--- src/rtl/clock_ratio_pkg.sv ---
// Shared definitions for the multi-channel clock-ratio generator.
//   - ch_state_e        : per-channel FSM state (IDLE, RUN, STOPPING)
//   - MODE_PULSE/SQUARE : waveform selector values on the mode inputs
//   - ratio_width()     : ratio field width able to hold MAX_RATIO itself
//   - square_high_count(): number of high cycles per period in square mode
package clock_ratio_pkg;

  typedef enum logic [1:0] {
    ST_IDLE     = 2'd0,
    ST_RUN      = 2'd1,
    ST_STOPPING = 2'd2
  } ch_state_e;

  localparam logic MODE_PULSE  = 1'b0;
  localparam logic MODE_SQUARE = 1'b1;

  function automatic int ratio_width(input int max_ratio);
    return $clog2(max_ratio + 1);
  endfunction

  // ceil(r/2): odd ratios spend the extra cycle high (R=3 -> 2 high, 1 low)
  function automatic int unsigned square_high_count(input int unsigned r);
    return (r + 1) / 2;
  endfunction

endpackage

--- src/rtl/clock_ratio_channel.sv ---
// One clock-ratio channel: FSM, period counter, shadow ratio/mode and a
// sticky illegal-ratio flag. Produces a registered gated waveform at clk_in/R.
// Ports:
//   clk_in, rst_n : clock and asynchronous active-low reset
//   enable        : run request (level)
//   ratio, mode   : requested ratio and waveform, sampled at period boundaries
//   clear_err     : one-cycle pulse clearing ratio_err
//   gated_clk     : registered gated waveform
//   tick          : one-cycle strobe at the start of each period
//   active        : channel is in RUN or STOPPING
//   ratio_err     : sticky illegal-ratio flag
module clock_ratio_channel
  import clock_ratio_pkg::*;
#(
  parameter int MAX_RATIO = 8,
  parameter int RW        = ratio_width(MAX_RATIO)
) (
  input  logic          clk_in,
  input  logic          rst_n,
  input  logic          enable,
  input  logic [RW-1:0] ratio,
  input  logic          mode,
  input  logic          clear_err,
  output logic          gated_clk,
  output logic          tick,
  output logic          active,
  output logic          ratio_err
);

  ch_state_e     state_q, state_d;
  logic [RW-1:0] cnt_q, cnt_d;
  logic [RW-1:0] r_q, r_d;
  logic          mode_q, mode_d;
  logic          gated_q, gated_d;
  logic          tick_q, tick_d;
  logic          active_q, active_d;
  logic          err_q, err_d;
  logic          err_set;

  logic          ratio_legal;
  logic          at_end;
  logic [RW-1:0] cnt_inc;
  logic [RW-1:0] high_cnt;

  assign ratio_legal = (ratio != '0) && (ratio <= RW'(MAX_RATIO));
  // Shadow R is never 0 (reset value 1, only legal ratios load), so R-1 is safe
  assign at_end      = (cnt_q == (r_q - RW'(1)));
  assign cnt_inc     = at_end ? '0 : (cnt_q + RW'(1));

  // Next-state, counter and shadow-register update
  always_comb begin
    state_d = state_q;
    cnt_d   = cnt_q;
    r_d     = r_q;
    mode_d  = mode_q;
    err_set = 1'b0;
    unique case (state_q)
      ST_IDLE: begin
        if (enable) begin
          if (ratio_legal) begin
            state_d = ST_RUN;
            cnt_d   = '0;
            r_d     = ratio;
            mode_d  = mode;
          end else begin
            err_set = 1'b1;
          end
        end
      end
      ST_RUN: begin
        cnt_d = cnt_inc;
        if (!enable) begin
          // Finish the current period before going idle
          state_d = at_end ? ST_IDLE : ST_STOPPING;
        end else if (at_end) begin
          // Period boundary: new ratio/mode take effect from the next period;
          // an illegal request keeps the old ratio running
          if (ratio_legal) begin
            r_d    = ratio;
            mode_d = mode;
          end else begin
            err_set = 1'b1;
          end
        end
      end
      ST_STOPPING: begin
        cnt_d = cnt_inc;
        if (enable) begin
          state_d = ST_RUN;  // resume without restarting the count
        end else if (at_end) begin
          state_d = ST_IDLE;
        end
      end
      default: begin
        state_d = ST_IDLE;
        cnt_d   = '0;
      end
    endcase
  end

  // Outputs are computed from the next state so they are glitch-free flops
  always_comb begin
    high_cnt = RW'(square_high_count(32'(r_d)));
    gated_d  = 1'b0;
    tick_d   = 1'b0;
    active_d = (state_d != ST_IDLE);
    if (active_d) begin
      tick_d = (cnt_d == '0);
      unique case (mode_d)
        MODE_PULSE:  gated_d = (cnt_d == '0);
        MODE_SQUARE: gated_d = (cnt_d < high_cnt);
        default:     gated_d = 1'b0;
      endcase
    end
    // Set wins over a simultaneous clear
    err_d = err_set | (err_q & ~clear_err);
  end

  always_ff @(posedge clk_in or negedge rst_n) begin
    if (!rst_n) begin
      state_q  <= ST_IDLE;
      cnt_q    <= '0;
      r_q      <= RW'(1);
      mode_q   <= MODE_PULSE;
      gated_q  <= 1'b0;
      tick_q   <= 1'b0;
      active_q <= 1'b0;
      err_q    <= 1'b0;
    end else begin
      state_q  <= state_d;
      cnt_q    <= cnt_d;
      r_q      <= r_d;
      mode_q   <= mode_d;
      gated_q  <= gated_d;
      tick_q   <= tick_d;
      active_q <= active_d;
      err_q    <= err_d;
    end
  end

  assign gated_clk = gated_q;
  assign tick      = tick_q;
  assign active    = active_q;
  assign ratio_err = err_q;

endmodule

--- src/rtl/clock_ratio_gen.sv ---
// Multi-channel clock-ratio generator: NUM_CH independent channels, each
// producing a gated clock-enable waveform at clk_in/R.
// Ports:
//   clk_in, rst_n : clock and asynchronous active-low reset
//   enable        : per-channel run request
//   ratio         : per-channel ratio, channel i at [i*RW +: RW]
//   mode          : per-channel waveform (0 pulse, 1 square)
//   clear_err     : clears every ratio_err bit
//   gated_clk, tick, active, ratio_err : per-channel outputs
module clock_ratio_gen
  import clock_ratio_pkg::*;
#(
  parameter  int NUM_CH    = 4,
  parameter  int MAX_RATIO = 8,
  localparam int RW        = ratio_width(MAX_RATIO)
) (
  input  logic                 clk_in,
  input  logic                 rst_n,
  input  logic [NUM_CH-1:0]    enable,
  input  logic [NUM_CH*RW-1:0] ratio,
  input  logic [NUM_CH-1:0]    mode,
  input  logic                 clear_err,
  output logic [NUM_CH-1:0]    gated_clk,
  output logic [NUM_CH-1:0]    tick,
  output logic [NUM_CH-1:0]    active,
  output logic [NUM_CH-1:0]    ratio_err
);

  for (genvar gi = 0; gi < NUM_CH; gi++) begin : g_ch
    clock_ratio_channel #(
      .MAX_RATIO(MAX_RATIO),
      .RW       (RW)
    ) u_ch (
      .clk_in   (clk_in),
      .rst_n    (rst_n),
      .enable   (enable[gi]),
      .ratio    (ratio[gi*RW +: RW]),
      .mode     (mode[gi]),
      .clear_err(clear_err),
      .gated_clk(gated_clk[gi]),
      .tick     (tick[gi]),
      .active   (active[gi]),
      .ratio_err(ratio_err[gi])
    );
  end

endmodule

--- config.mk ---
export PLATFORM = ihp-sg13g2
export DESIGN_NAME = clock_ratio_gen
export DESIGN_NICKNAME = d
export VERILOG_FILES = /design/src/rtl/clock_ratio_pkg.sv /design/src/rtl/clock_ratio_channel.sv /design/src/rtl/clock_ratio_gen.sv
export SDC_FILE = /design/constraint.sdc
export NUM_CORES = 1
export LEC_CHECK = 0
export ABC_CLOCK_PERIOD_IN_PS = 2200
export BUFFER_PORTS_ARGS = -buffer_cell sg13g2_buf_2
export CAP_MARGIN = 0
export CELL_PAD_IN_SITES_DETAIL_PLACEMENT = 1
export CELL_PAD_IN_SITES_GLOBAL_PLACEMENT = 1
export CORE_UTILIZATION = 45
export DETAILED_ROUTE_END_ITERATION = 7
export PLACE_DENSITY_LB_ADDON = 0.25
export SLEW_MARGIN = 10
export SYNTH_ARGS = -nofsm -noshare
export SYNTH_HDL_FRONTEND = slang
export SYNTH_SLANG_ARGS = --single-unit
--- constraint.sdc ---
create_clock -name clk_in -period 2.2 [get_ports clk_in]
set_clock_uncertainty 0.1 [all_clocks]
set_input_delay 0.22 -clock clk_in [delete_from_list [all_inputs] [get_ports clk_in]]
set_output_delay 0.22 -clock clk_in [all_outputs]
set_load 0.05 [all_outputs]
--- ihp-sg13g2_excerpts/config.mk ---
# From ihp-sg13g2/config.mk (excerpt)
# A value set with ?= is a default, which the design's own settings replace.
export DONT_USE_CELLS += \
sg13g2_lgcp_1 \
sg13g2_sighold \
sg13g2_slgcp_1 \
sg13g2_dfrbp_2
export CORE_MARGIN ?= 17.5
export PLACE_DENSITY ?= 0.65
export MIN_ROUTING_LAYER    ?= Metal2
export MAX_ROUTING_LAYER    ?= Metal5
--- ihp-sg13g2_excerpts/tech.lef ---
# From ihp-sg13g2/lef/sg13g2_tech.lef (excerpt)
LAYER Metal2
  TYPE ROUTING ;
  DIRECTION VERTICAL ;
  PITCH 0.48 ;
  WIDTH 0.20 ;
END Metal2
LAYER Metal3
  TYPE ROUTING ;
  DIRECTION HORIZONTAL ;
  PITCH 0.42 ;
  WIDTH 0.20 ;
END Metal3
LAYER Metal4
  TYPE ROUTING ;
  DIRECTION VERTICAL ;
  PITCH 0.48 ;
  WIDTH 0.20 ;
END Metal4
LAYER Metal5
  TYPE ROUTING ;
  DIRECTION HORIZONTAL ;
  PITCH 0.42 ;
  WIDTH 0.20 ;
END Metal5
# From ihp-sg13g2/lef/sg13g2_stdcell.lef (excerpt)
SITE CoreSite
  CLASS CORE ;
  SIZE 0.48 BY 3.78 ;
END CoreSite
--- ihp-sg13g2_excerpts/setRC.tcl ---
# From ihp-sg13g2/setRC.tcl (excerpt)
# kohm/um and pF/um, for estimates until the routed wires are extracted.
set_layer_rc -layer Metal2 -resistance 2.53519E-03 -capacitance 1.69121E-04
set_layer_rc -layer Metal3 -resistance 1.54329E-03 -capacitance 1.82832E-04
set_layer_rc -layer Metal4 -resistance 6.31424E-04 -capacitance 1.66454E-04
set_layer_rc -layer Metal5 -resistance 6.84051E-04 -capacitance 8.57431E-05
set_wire_rc -signal -resistance 2.07259E-03 -capacitance 1.73072E-04
set_wire_rc -clock -resistance 2.48603E-03 -capacitance 1.44812E-04
--- ihp-sg13g2_excerpts/cells.lib ---
/* Excerpt of the cell library that the flow read, with its values unchanged. Cells: for some kinds
   of gate, the type with the most total area after synthesis (run 1). It also covers part of the
   worst setup path after layout (run 1). Delay tables are given for some arcs of that path, cut to
   the rows and columns near its slews and loads. Where several tables fit an arc's edges, the
   slowest sets its delay; tables that set no delay on this path are left out. Everything else is
   left out. */
/* ihp-sg13g2/lib/sg13g2_stdcell_typ_1p20V_25C.lib */
library (sg13g2_stdcell_typ_1p20V_25C) {
  delay_model : table_lookup;
  capacitive_load_unit (1,pf);
  leakage_power_unit : "1pW";
  time_unit : "1ns";
  voltage_unit : "1V";
  nom_temperature : 25;
  nom_voltage : 1.2;
  operating_conditions (sg13g2_stdcell_typ_1p20V_25C) {
    process : 1;
    temperature : 25;
    voltage : 1.2;
  }
  lu_table_template (TIMING_DELAY_7x7ds1) {
    variable_1 : input_net_transition;
    variable_2 : total_output_net_capacitance;
  }
  cell (sg13g2_a21oi_1) {
    area : 9.072;
    cell_leakage_power : 114.477;
    pin (Y) {
      direction : "output";
      function : "!((A1*A2)+B1)";
    }
    pin (A1) {
      direction : "input";
      capacitance : 0.00301392;
    }
    pin (A2) {
      direction : "input";
      capacitance : 0.00304949;
    }
    pin (B1) {
      direction : "input";
      capacitance : 0.00287829;
    }
  }
  cell (sg13g2_buf_2) {
    area : 9.072;
    pin (X) {
      direction : "output";
      function : "A";
      timing () {
        related_pin : "A";
        timing_sense : positive_unate;
        timing_type : combinational;
        cell_fall (TIMING_DELAY_7x7ds1) {
          index_1 ("0.0186, 0.0966, 0.174");
          index_2 ("0.001, 0.0468");
          values ( \
            "0.0610477, 0.122568", \
            "0.0973287, 0.160149", \
            "0.121182, 0.185907" \
          );
        }
      }
    }
    pin (A) {
      direction : "input";
      capacitance : 0.00261926;
    }
  }
  cell (sg13g2_dfrbpq_1) {
    area : 48.9888;
    cell_leakage_power : 510.516;
    pin (Q) {
      direction : "output";
      function : "IQ";
    }
    pin (CLK) {
      direction : "input";
      capacitance : 0.00276968;
    }
    pin (D) {
      direction : "input";
      capacitance : 0.00141962;
    }
    pin (RESET_B) {
      direction : "input";
      capacitance : 0.00508666;
    }
    ff (IQ,IQN) {
      clear : "RESET_B'";
      clocked_on : "CLK";
      next_state : "D";
    }
  }
  cell (sg13g2_mux2_1) {
    area : 18.144;
    cell_leakage_power : 246.339;
    pin (X) {
      direction : "output";
      function : "(!S*A0)+(S*A1)";
    }
    pin (A0) {
      direction : "input";
      capacitance : 0.00278055;
    }
    pin (A1) {
      direction : "input";
      capacitance : 0.00288461;
    }
    pin (S) {
      direction : "input";
      capacitance : 0.00505031;
    }
  }
  cell (sg13g2_mux2_2) {
    area : 19.9584;
    pin (X) {
      direction : "output";
      function : "(!S*A0)+(S*A1)";
      timing () {
        related_pin : "S";
        timing_sense : positive_unate;
        timing_type : combinational;
        when : "(!A0 * A1)";
        cell_rise (TIMING_DELAY_7x7ds1) {
          index_1 ("0.174, 0.3294, 0.6408");
          index_2 ("0.001, 0.0468");
          values ( \
            "0.152754, 0.232461", \
            "0.191936, 0.275266", \
            "0.249436, 0.339375" \
          );
        }
      }
    }
    pin (A0) {
      direction : "input";
      capacitance : 0.00277208;
    }
    pin (A1) {
      direction : "input";
      capacitance : 0.00287527;
    }
    pin (S) {
      direction : "input";
      capacitance : 0.00504218;
    }
  }
  cell (sg13g2_nand2b_1) {
    area : 9.072;
    cell_leakage_power : 128.618;
    pin (Y) {
      direction : "output";
      function : "!(!A_N*B)";
    }
    pin (A_N) {
      direction : "input";
      capacitance : 0.00224218;
    }
    pin (B) {
      direction : "input";
      capacitance : 0.00302537;
    }
  }
  cell (sg13g2_nand3_1) {
    area : 9.072;
    pin (Y) {
      direction : "output";
      function : "!(A*B*C)";
      timing () {
        related_pin : "B";
        timing_sense : negative_unate;
        timing_type : combinational;
        cell_fall (TIMING_DELAY_7x7ds1) {
          index_1 ("0.174, 0.3294");
          index_2 ("0.001, 0.0234");
          values ( \
            "0.0964369, 0.254611", \
            "0.119542, 0.308527" \
          );
        }
      }
    }
    pin (A) {
      direction : "input";
      capacitance : 0.00287977;
    }
    pin (B) {
      direction : "input";
      capacitance : 0.00300949;
    }
    pin (C) {
      direction : "input";
      capacitance : 0.00297917;
    }
  }
  cell (sg13g2_nor3_2) {
    area : 16.3296;
    pin (Y) {
      direction : "output";
      function : "!(A+B+C)";
      timing () {
        related_pin : "B";
        timing_sense : negative_unate;
        timing_type : combinational;
        cell_rise (TIMING_DELAY_7x7ds1) {
          index_1 ("0.0186, 0.0966");
          index_2 ("0.001, 0.0468");
          values ( \
            "0.0646975, 0.269395", \
            "0.0892436, 0.298488" \
          );
        }
      }
    }
    pin (A) {
      direction : "input";
      capacitance : 0.00575969;
    }
    pin (B) {
      direction : "input";
      capacitance : 0.0057518;
    }
    pin (C) {
      direction : "input";
      capacitance : 0.00557185;
    }
  }
  cell (sg13g2_o21ai_1) {
    area : 9.072;
    cell_leakage_power : 126.64;
    pin (Y) {
      direction : "output";
      function : "!((A1+A2)*B1)";
      timing () {
        related_pin : "A2";
        timing_sense : negative_unate;
        timing_type : combinational;
        cell_rise (TIMING_DELAY_7x7ds1) {
          index_1 ("0.0186, 0.0966");
          index_2 ("0.001, 0.0234, 0.039");
          values ( \
            "0.0584838, 0.216364, 0.323736", \
            "0.0878974, 0.251992, 0.359716" \
          );
        }
      }
    }
    pin (A1) {
      direction : "input";
      capacitance : 0.00337155;
    }
    pin (A2) {
      direction : "input";
      capacitance : 0.0033406;
    }
    pin (B1) {
      direction : "input";
      capacitance : 0.00320963;
    }
  }
  cell (sg13g2_xnor2_1) {
    area : 14.5152;
    pin (Y) {
      direction : "output";
      function : "!(A^B)";
      timing () {
        related_pin : "B";
        timing_sense : non_unate;
        timing_type : combinational;
        cell_rise (TIMING_DELAY_7x7ds1) {
          index_1 ("0.174, 0.3294");
          index_2 ("0.001, 0.0234, 0.039");
          values ( \
            "0.0931871, 0.250497, 0.341779", \
            "0.117208, 0.310498, 0.410206" \
          );
        }
      }
    }
    pin (A) {
      direction : "input";
      capacitance : 0.00562179;
    }
    pin (B) {
      direction : "input";
      capacitance : 0.00508831;
    }
  }
}
[The excerpt's cells in the synthesized netlist (run 1)]
Cells by type
  dfrbpq_1: number 60, area of all instances 2939.3 um^2
  mux2_1: number 18, area of all instances 326.6 um^2
  a21oi_1: number 32, area of all instances 290.3 um^2
  o21ai_1: number 31, area of all instances 281.2 um^2
  nand2b_1: number 28, area of all instances 254.0 um^2
  nand3_1: number 24, area of all instances 217.7 um^2
  xnor2_1: number 14, area of all instances 203.2 um^2
  mux2_2: number 6, area of all instances 119.8 um^2
  nor3_2: number 4, area of all instances 65.3 um^2
  buf_2: number 5, area of all instances 45.4 um^2
  types not in the excerpt (17): number 198, area of all instances 1685.3 um^2
  all cells: number 420, area of all instances 6428.2 um^2

[Slew, load and delay along the final worst setup path (run 1)]
Loads are pin plus wire capacitance. Wire resistance can move a delay away from a plain table lookup.
Start of the path
  kind: input-to-reg
  input arrival: 0.2200 ns
Arcs
  dlygate4sd3_1: timing arc A -> X, edge in and out fall -> fall, wire delay to the input 0.0000 ns, input slew 0.0000 ns, fanout 1, output load 0.0060 pF, arc delay 0.3662 ns
  buf_2: timing arc A -> X, edge in and out fall -> fall, wire delay to the input 0.0001 ns, input slew 0.0451 ns, fanout 2, output load 0.0114 pF, arc delay 0.0875 ns
  nor3_2: timing arc B -> Y, edge in and out fall -> rise, wire delay to the input 0.0001 ns, input slew 0.0306 ns, fanout 5, output load 0.0252 pF, arc delay 0.1767 ns
  xnor2_1: timing arc B -> Y, edge in and out rise -> rise, wire delay to the input 0.0004 ns, input slew 0.1859 ns, fanout 4, output load 0.0196 pF, arc delay 0.2282 ns
  nand3_1: timing arc B -> Y, edge in and out rise -> fall, wire delay to the input 0.0001 ns, input slew 0.2046 ns, fanout 1, output load 0.0047 pF, arc delay 0.1278 ns
  o21ai_1: timing arc A2 -> Y, edge in and out fall -> rise, wire delay to the input 0.0000 ns, input slew 0.0833 ns, fanout 4, output load 0.0296 pF, arc delay 0.2884 ns
  mux2_2: timing arc S -> X, edge in and out rise -> rise, wire delay to the input 0.0006 ns, input slew 0.3150 ns, fanout 3, output load 0.0173 pF, arc delay 0.2178 ns
  nand4_1: timing arc D -> Y, edge in and out rise -> fall, wire delay to the input 0.0003 ns, input slew 0.0568 ns, fanout 2, output load 0.0084 pF, arc delay 0.1553 ns
  nand3_1: timing arc C -> Y, edge in and out fall -> rise, wire delay to the input 0.0001 ns, input slew 0.1286 ns, fanout 1, output load 0.0068 pF, arc delay 0.0910 ns
  a21oi_2: timing arc A2 -> Y, edge in and out rise -> fall, wire delay to the input 0.0000 ns, input slew 0.0657 ns, fanout 1, output load 0.0078 pF, arc delay 0.0728 ns
  nor3_2: timing arc B -> Y, edge in and out fall -> rise, wire delay to the input 0.0001 ns, input slew 0.0533 ns, fanout 1, output load 0.0025 pF, arc delay 0.0824 ns
At the end point
  data arrival time: 2.1159 ns
  data required time: 2.3014 ns
  path slack: 0.1855 ns

==> reports/results.ini, run 1 <==
[cts]
clockRootBuffer = buf_4
clk_latency_ps = 330
cts_max_level = 4
postCtsSetupRepairBufs = 0
cts_buffers = 17
cts_tree = built
clock_sinks = 60
cts.reportedPaths.clkPinSlew_ps = 30
clock_path_buffers = 2

[die]
die_w_um = 155
die_area_um2 = 23900
core_region_area_um2 = 13900
taps = 0
ios = 43
die_h_um = 155
rows = 31
initial_core_util_pct = 46.1

[power]
p_seq_share_pct = 45.7
p_clk_share_pct = 17.1
p_sw_mw = 1.64
power_frac_comb_pct = 37.2
swShare_pct = 32.7
peakVddDrop_mv = 9.74
pwr_density_cell_nw_per_um2 = 698
intPower_mw = 3.39
power.leakage_nw = 419

[placed_design]
gp_congestion = 0.481
dp_cells = 441
place_worst_setup_slack_ps = 212
port-buffer-count = 42
dp_hpwl_um = 9530

[drt]
post_drt_wl_per_cell_um = 26.3
routed_wl_um = 12400
vias_per_cell = 6.24
drc = 0
firstDrtPassIters = 4
drtAntennaViolNets = 0
drtIter0Drc = 166
vias = 2938

[critical_path]
cp.buffers_inverters = 2
rr_startpoint = g_ch[0].u_ch.cnt_q[3]$_DFF_PN0_
path_class = in2reg
path_delay_family = simple AND/OR/NAND/NOR gates
worstPathMaxFanout = 5
endpoint_kind = flop
cp-start-kind = input pin
ff2ff_path_depth = 9
critical_path_depth = 11
crit_start = ratio[13]
cp.arrival_ps = 2120
slowest_stage = dlygate4sd3_1
max_stage_delay_ps = 370
path_cells = dlygate4sd3_1 > buf_2 > nor3_2 > xnor2_1 > nand3_1 > o21ai_1 > mux2_2 > nand4_1 > nand3_1 > a21oi_2 > nor3_2
cp_data_required_time_ps = 2300

[logic_synthesis]
yosys_warnings = 1
syn_nets = 447
synth_ff_type = dfrbpq_1
ys_seq_elements = 60
ys_seq_area_share_pct = 45.7
yosys.cell_types.count = 27
synth.area.top_cells = dfrbpq_1 46%, mux2_1 5.1%, a21oi_1 4.5%, o21ai_1 4.4%, nand2b_1 4.0%
syn_inst = 420
syn_area_um2 = 6430
syn_area_per_cell_um2 = 15.3
yosysMostFrequentCell = dfrbpq_1
ys_top_cells_by_count = 60 x dfrbpq_1, 33 x inv_1, 32 x a21oi_1
synth_top_area_share_pct = 45.7
yosys.area.top_type = dfrbpq_1

[sta]
setup_viol = 0
hold_viol = 0
period_share_pct = 91.6
max_slew_margin_pct = 85.8
drv_fanout = 1
timing.final.ws_setup_ps = 186
min_period_ps = 2010
finalSetupTns_ps = 0
tightest_slew_ps = 357
rsz0062_at_grt = false
fmax_mhz = 496
drv_slew = 0

[global_routing]
grt_max_degree = 17
grt_pass1_wl_um = 19900
antenna_found_initial = 0
grt_pass1_vias = 3080
overflow = 0
grt_usage_pct = 7.28

[worst_hold_path]
holdCritPathClass = in2async

[layout]
finalNonFillerCells = 471
final_layout_size_suffix_gt1_share_pct = 15.1
final_nets = 496
syn_to_final_growth_pct = 12.1
antenna_cells = 0
nFillCells = 949

[status]
failed_checks = fanout limit
outcome = complete, but fails checks

[job]
maxCapViolations = 0

[worst paths after layout]
check / endpoint / slack (ps)
max: g_ch[3].u_ch.gated_clk$_DFF_PN0_ / 190
min: g_ch[0].u_ch.mode_q$_DFF_PN0_ / 20
max reg2reg: g_ch[0].u_ch.gated_clk$_DFF_PN0_ / 330
min reg2reg: g_ch[1].u_ch.ratio_err$_DFF_PN0_ / 190
max in group asynchronous: g_ch[1].u_ch.r_q[3]$_DFF_PN0_ / 1430
min in group clk_in: g_ch[1].u_ch.r_q[1]$_DFF_PN0_ / 20
[area by class of cell]
type                    instances  area, um2  area share, %
clock buffers                  17        392           5.44
multi-input cells             295       3070           42.6
repair buffers                 62        608           8.43
clock inverters                 4       21.8          0.302
inverters                      33        180           2.49
flip-flops and latches         60       2940           40.8
[worst register-to-register path, stage delays in order (launching register included)]
cell and delay, ps:
dfrbpq_1 210, xor2_1 140, nor4_1 150, a221oi_1 110, o21ai_1 340, or3_1 190
nand3_1 170, a221oi_1 180, a21oi_1 70, nor3_1 90
[power groups by stage]
stage                     sequential [mW]  clock [mW]  combinational, mW
after CTS                            2.30       0.872               1.86
final                                2.30       0.862               1.87
after global routing                 2.35       0.925               2.08
after detailed placement             2.31           0               1.84
after floorplan                      2.20           0               1.57
after global placement               2.29           0               1.78
[kinds of logic (layout without fill, tap and decap cells)]
kind of cell,Yosys count,count (layout),synth area share [%]
simple gates,168,168,23.5
flops,60,60,45.7
compound gates,83,83,12.8
mux,24,24,6.94
buf+inv,65,116,6.55
xor+xnor,20,20,4.52
[metal layers]
layer	global-route usage, %	vias to the layer above	wire [um]
Metal1	-	1560	-
Metal2	20.5	1345	7570
Metal3	9.92	31	4700
Metal4	0	2	102
Metal5	0	-	7
[per-stage QoR]
| stage | total power, mW | hold WS [ps] | utilization [%] | cell area [um2] |
|---|---|---|---|---|
| after floorplan | 3.76 | 164 | - | 6430 |
| after global placement | 4.07 | 186 | 47.7 | 6650 |
| after detailed placement | 4.16 | 187 | 47.7 | 6650 |
| after CTS | 5.04 | 0.458 | 51.1 | 7130 |
| after global routing | 5.35 | 0.357 | 51.7 | 7210 |
| final | 5.03 | 21.9 | 51.7 | 7210 |
[layout by cell type (no fill, tap or decap), drive strengths merged]
master       Yosys  routed
nor3            16      16
nand4            6       6
nand2b          28      28
a221oi           4       4
a21o             7       7
a21oi           34      34
nand2           27      27
xor2             6       6
xnor2           14      14
nand3b           5       5
buf             32      70
and2             8       8
inv             33      37
dfrbpq          60      60
a22oi            7       7
or3              2       2
nor4             6       6
nor2b           13      13
nand3           24      24
mux2            24      24
o21ai           31      31
dlygate4sd3      0       9
nor2            24      24
or2              9       9
[repair_timing]
action | CTS | global route
gates resized for setup | 0 | 0
hold buffers | 4 | 5
endpoints found under the hold margin | 8 | 5
[flip-flops by register name, summed over array words and instances (netlist names)]
| signal | flops |
|---|---|
| g_ch.u_ch.mode_q | 4 |
| g_ch.u_ch.state_q | 8 |
| g_ch.u_ch.active | 4 |
| g_ch.u_ch.tick | 4 |
| g_ch.u_ch.gated_clk | 4 |
| g_ch.u_ch.ratio_err | 4 |
| g_ch.u_ch.r_q | 16 |
| g_ch.u_ch.cnt_q | 16 |
Power figures use the tool's default switching activity.
==> run 2: changes to the inputs <==
--- a/config.mk
+++ b/config.mk
@@ -5,7 +5,7 @@
 export SDC_FILE = /design/constraint.sdc
 export NUM_CORES = 1
 export LEC_CHECK = 0
-export ABC_CLOCK_PERIOD_IN_PS = 2200
+export ABC_CLOCK_PERIOD_IN_PS = 2400
 export BUFFER_PORTS_ARGS = -buffer_cell sg13g2_buf_2
 export CAP_MARGIN = 0
 export CELL_PAD_IN_SITES_DETAIL_PLACEMENT = 1
==> constraint.sdc (replaced) <==
create_clock -name clk_in -period 2.4 [get_ports clk_in]
set_clock_uncertainty 0.1 [all_clocks]
set_input_delay 0.24 -clock clk_in [delete_from_list [all_inputs] [get_ports clk_in]]
set_output_delay 0.24 -clock clk_in [all_outputs]
set_load 0.05 [all_outputs]
==> run 2 against run 1 <==
  * Cell count fell by 1.3%
  * Critical path depth unchanged
  * Die area unchanged
  * Core utilization fell by 0.56 points
  * Non-clock buffer count is 6 lower
  * Register-to-register slack better by 250 ps
  * Via count is 3.4% lower
  * The flow still finishes with violations (fanout limit)
  * Flip-flop and latch count is the same
  * Global-route usage hardly changed
  * Highest routed layer is now Metal4
  * Clock-buffer cell count is the same
  * Clock power is 8.2% lower
==> reports/results.ini, run 2 (synthesis gave the netlist of run 1 again) <==
[die]
die_w_um = 155
taps = 0
initial_core_util_pct = 46.1
die_area_um2 = 23900
die_h_um = 155
rows = 31
ios = 43
core_region_area_um2 = 13900

[drt]
vias = 2837
routed_wl_um = 11800
drc = 0
wl_metal2_um = 6950
metal4_length_um = 61
firstDrtPassIters = 4
post_drt_wl_per_cell_um = 25.4
drtIter0Drc = 121
drtAntennaViolNets = 0
wl_metal3_um = 4810
vias_per_cell = 6.10

[critical_path]
rrSetupSlack_ps = 580
path_class = in2reg
ff2ff_path_depth = 9
cp-start-kind = input pin
endpoint_kind = flop
cp_data_required_time_ps = 2500
cp.arrival_ps = 2050
rr_startpoint = g_ch[2].u_ch.r_q[3]$_DFF_PN0_
worst_r2r_endpoint = g_ch[2].u_ch.gated_clk$_DFF_PN0_
worstPathMaxFanout = 7

[layout]
final_layout_size_suffix_gt1_share_pct = 15.5
antenna_cells = 0
mostFrequentLayoutCell = dfrbpq_1
reg_top3 = g_ch.u_ch.cnt_q: 16 flops, g_ch.u_ch.r_q: 16 flops, g_ch.u_ch.state_q: 8 flops
final_nets = 490
syn_to_final_growth_pct = 10.9
layout_common_cells = 60 x dfrbpq_1, 43 x buf_2, 37 x inv_1

[cts]
clock_path_buffers = 2
clk_latency_ps = 330
cts.reportedPaths.clkPinSlew_ps = 30
cts_max_level = 4
cts_tree = built
clock_sinks = 60
clockRootBuffer = buf_4
postCtsSetupRepairBufs = 0
cts_buffers = 17
cts_resized = 0

[sta]
timing.hold.ws_ps = 13.9
fmax_mhz = 514
drv_fanout = 1
hold_viol = 0
drv_slew = 0
setup_viol = 0
min_period_ps = 1950
max_slew_margin_pct = 86.8
rsz0062_at_grt = false
period_share_pct = 81.1
tightest_slew_ps = 332
finalSetupTns_ps = 0

[placed_design]
port-buffer-count = 42
dp_hpwl_um = 9370
gp_congestion = 0.486

[global_routing]
overflow = 0
grt_pass1_vias = 3105
grt_pass1_wl_um = 19700
grt_usage_pct = 7.24
grt_max_degree = 17
antenna_found_initial = 0

[worst_hold_path]
whs_path_depth = 2
min_to = g_ch[2].u_ch.ratio_err$_DFF_PN0_
min-delay-start = clear_err
holdCritPathClass = in2reg

[job]
maxCapViolations = 0

[power]
power.leakage_nw = 422
peakVddDrop_mv = 9.83
pwr_density_cell_nw_per_um2 = 642

[status]
outcome = complete, but fails checks
failed_checks = fanout limit

[run 2: changes by cell type in the layout (fill, tap and decap cells not counted)]
| cell | before | now |
|---|---|---|
| dlygate4sd3_1 | 9 | 5 |
| buf_1 | 11 | 8 |
| buf_2 | 42 | 43 |
[run 2: area by class of cell]
class	instances	area, um2
fill	949	6820
multi-input combinational	295	3070
sequential	60	2940
timing repair buffer	56	530
clock buffer	17	392
inverter	33	180
clock inverter	4	21.8
[run 2: worst max path at each step]
stage	start	to	slack (ps)	cells after the start
6_report	ratio[8]	g_ch[2].u_ch.gated_clk$_DFF_PN0_	450	11
5_1_grt	ratio[8]	g_ch[2].u_ch.gated_clk$_DFF_PN0_	260	11
4_1_cts	ratio[8]	g_ch[2].u_ch.gated_clk$_DFF_PN0_	450	11
3_5_place_dp	ratio[14]	g_ch[3].u_ch.gated_clk$_DFF_PN0_	400	10
3_3_place_gp	ratio[2]	g_ch[0].u_ch.gated_clk$_DFF_PN0_	420	11
2_1_floorplan	ratio[14]	g_ch[3].u_ch.gated_clk$_DFF_PN0_	780	9
[run 2: timing repair]
action                                  CTS  global route
endpoints found under the hold margin     6             0
endpoints found under the setup margin    0             0
hold buffers                              5             0
[run 2: through the flow]
stage	instance area (um2)	util, %	power (mW)	cells	setup WS, ps
final	7130	51.1	4.58	465	453
after global routing	7130	51.1	4.89	465	263
after CTS	7130	51.1	4.61	465	446
after detailed placement	6640	47.6	3.80	439	396
after global placement	6640	47.6	3.74	439	415
after floorplan	6430	-	3.45	420	784
[run 2: critical path, stage by stage]
cell and delay, ps:
dlygate4sd3_1 360, buf_2 80, nor3_1 200, xnor2_1 290, nand3_1 130, o21ai_1 250
mux2_2 190, nand2_1 60, a21oi_1 90, nand3_1 100, a21oi_1 80
[run 2: per-layer routing]
layer | up-vias | global-route usage, % | share of wire (%)
Metal1 | 1541 | - | -
Metal2 | 1279 | 19.8 | 59
Metal3 | 17 | 10.3 | 41
Metal4 | 0 | 0 | 0.52
Metal5 | - | 0 | 0
[run 2: power by group]
part	total [mW]	switching [mW]	internal (mW)
Clock	0.791	0.285	0.506
Sequential	2.11	0.211	1.90
Combinational	1.68	0.985	0.698
Total	4.58	1.48	3.10
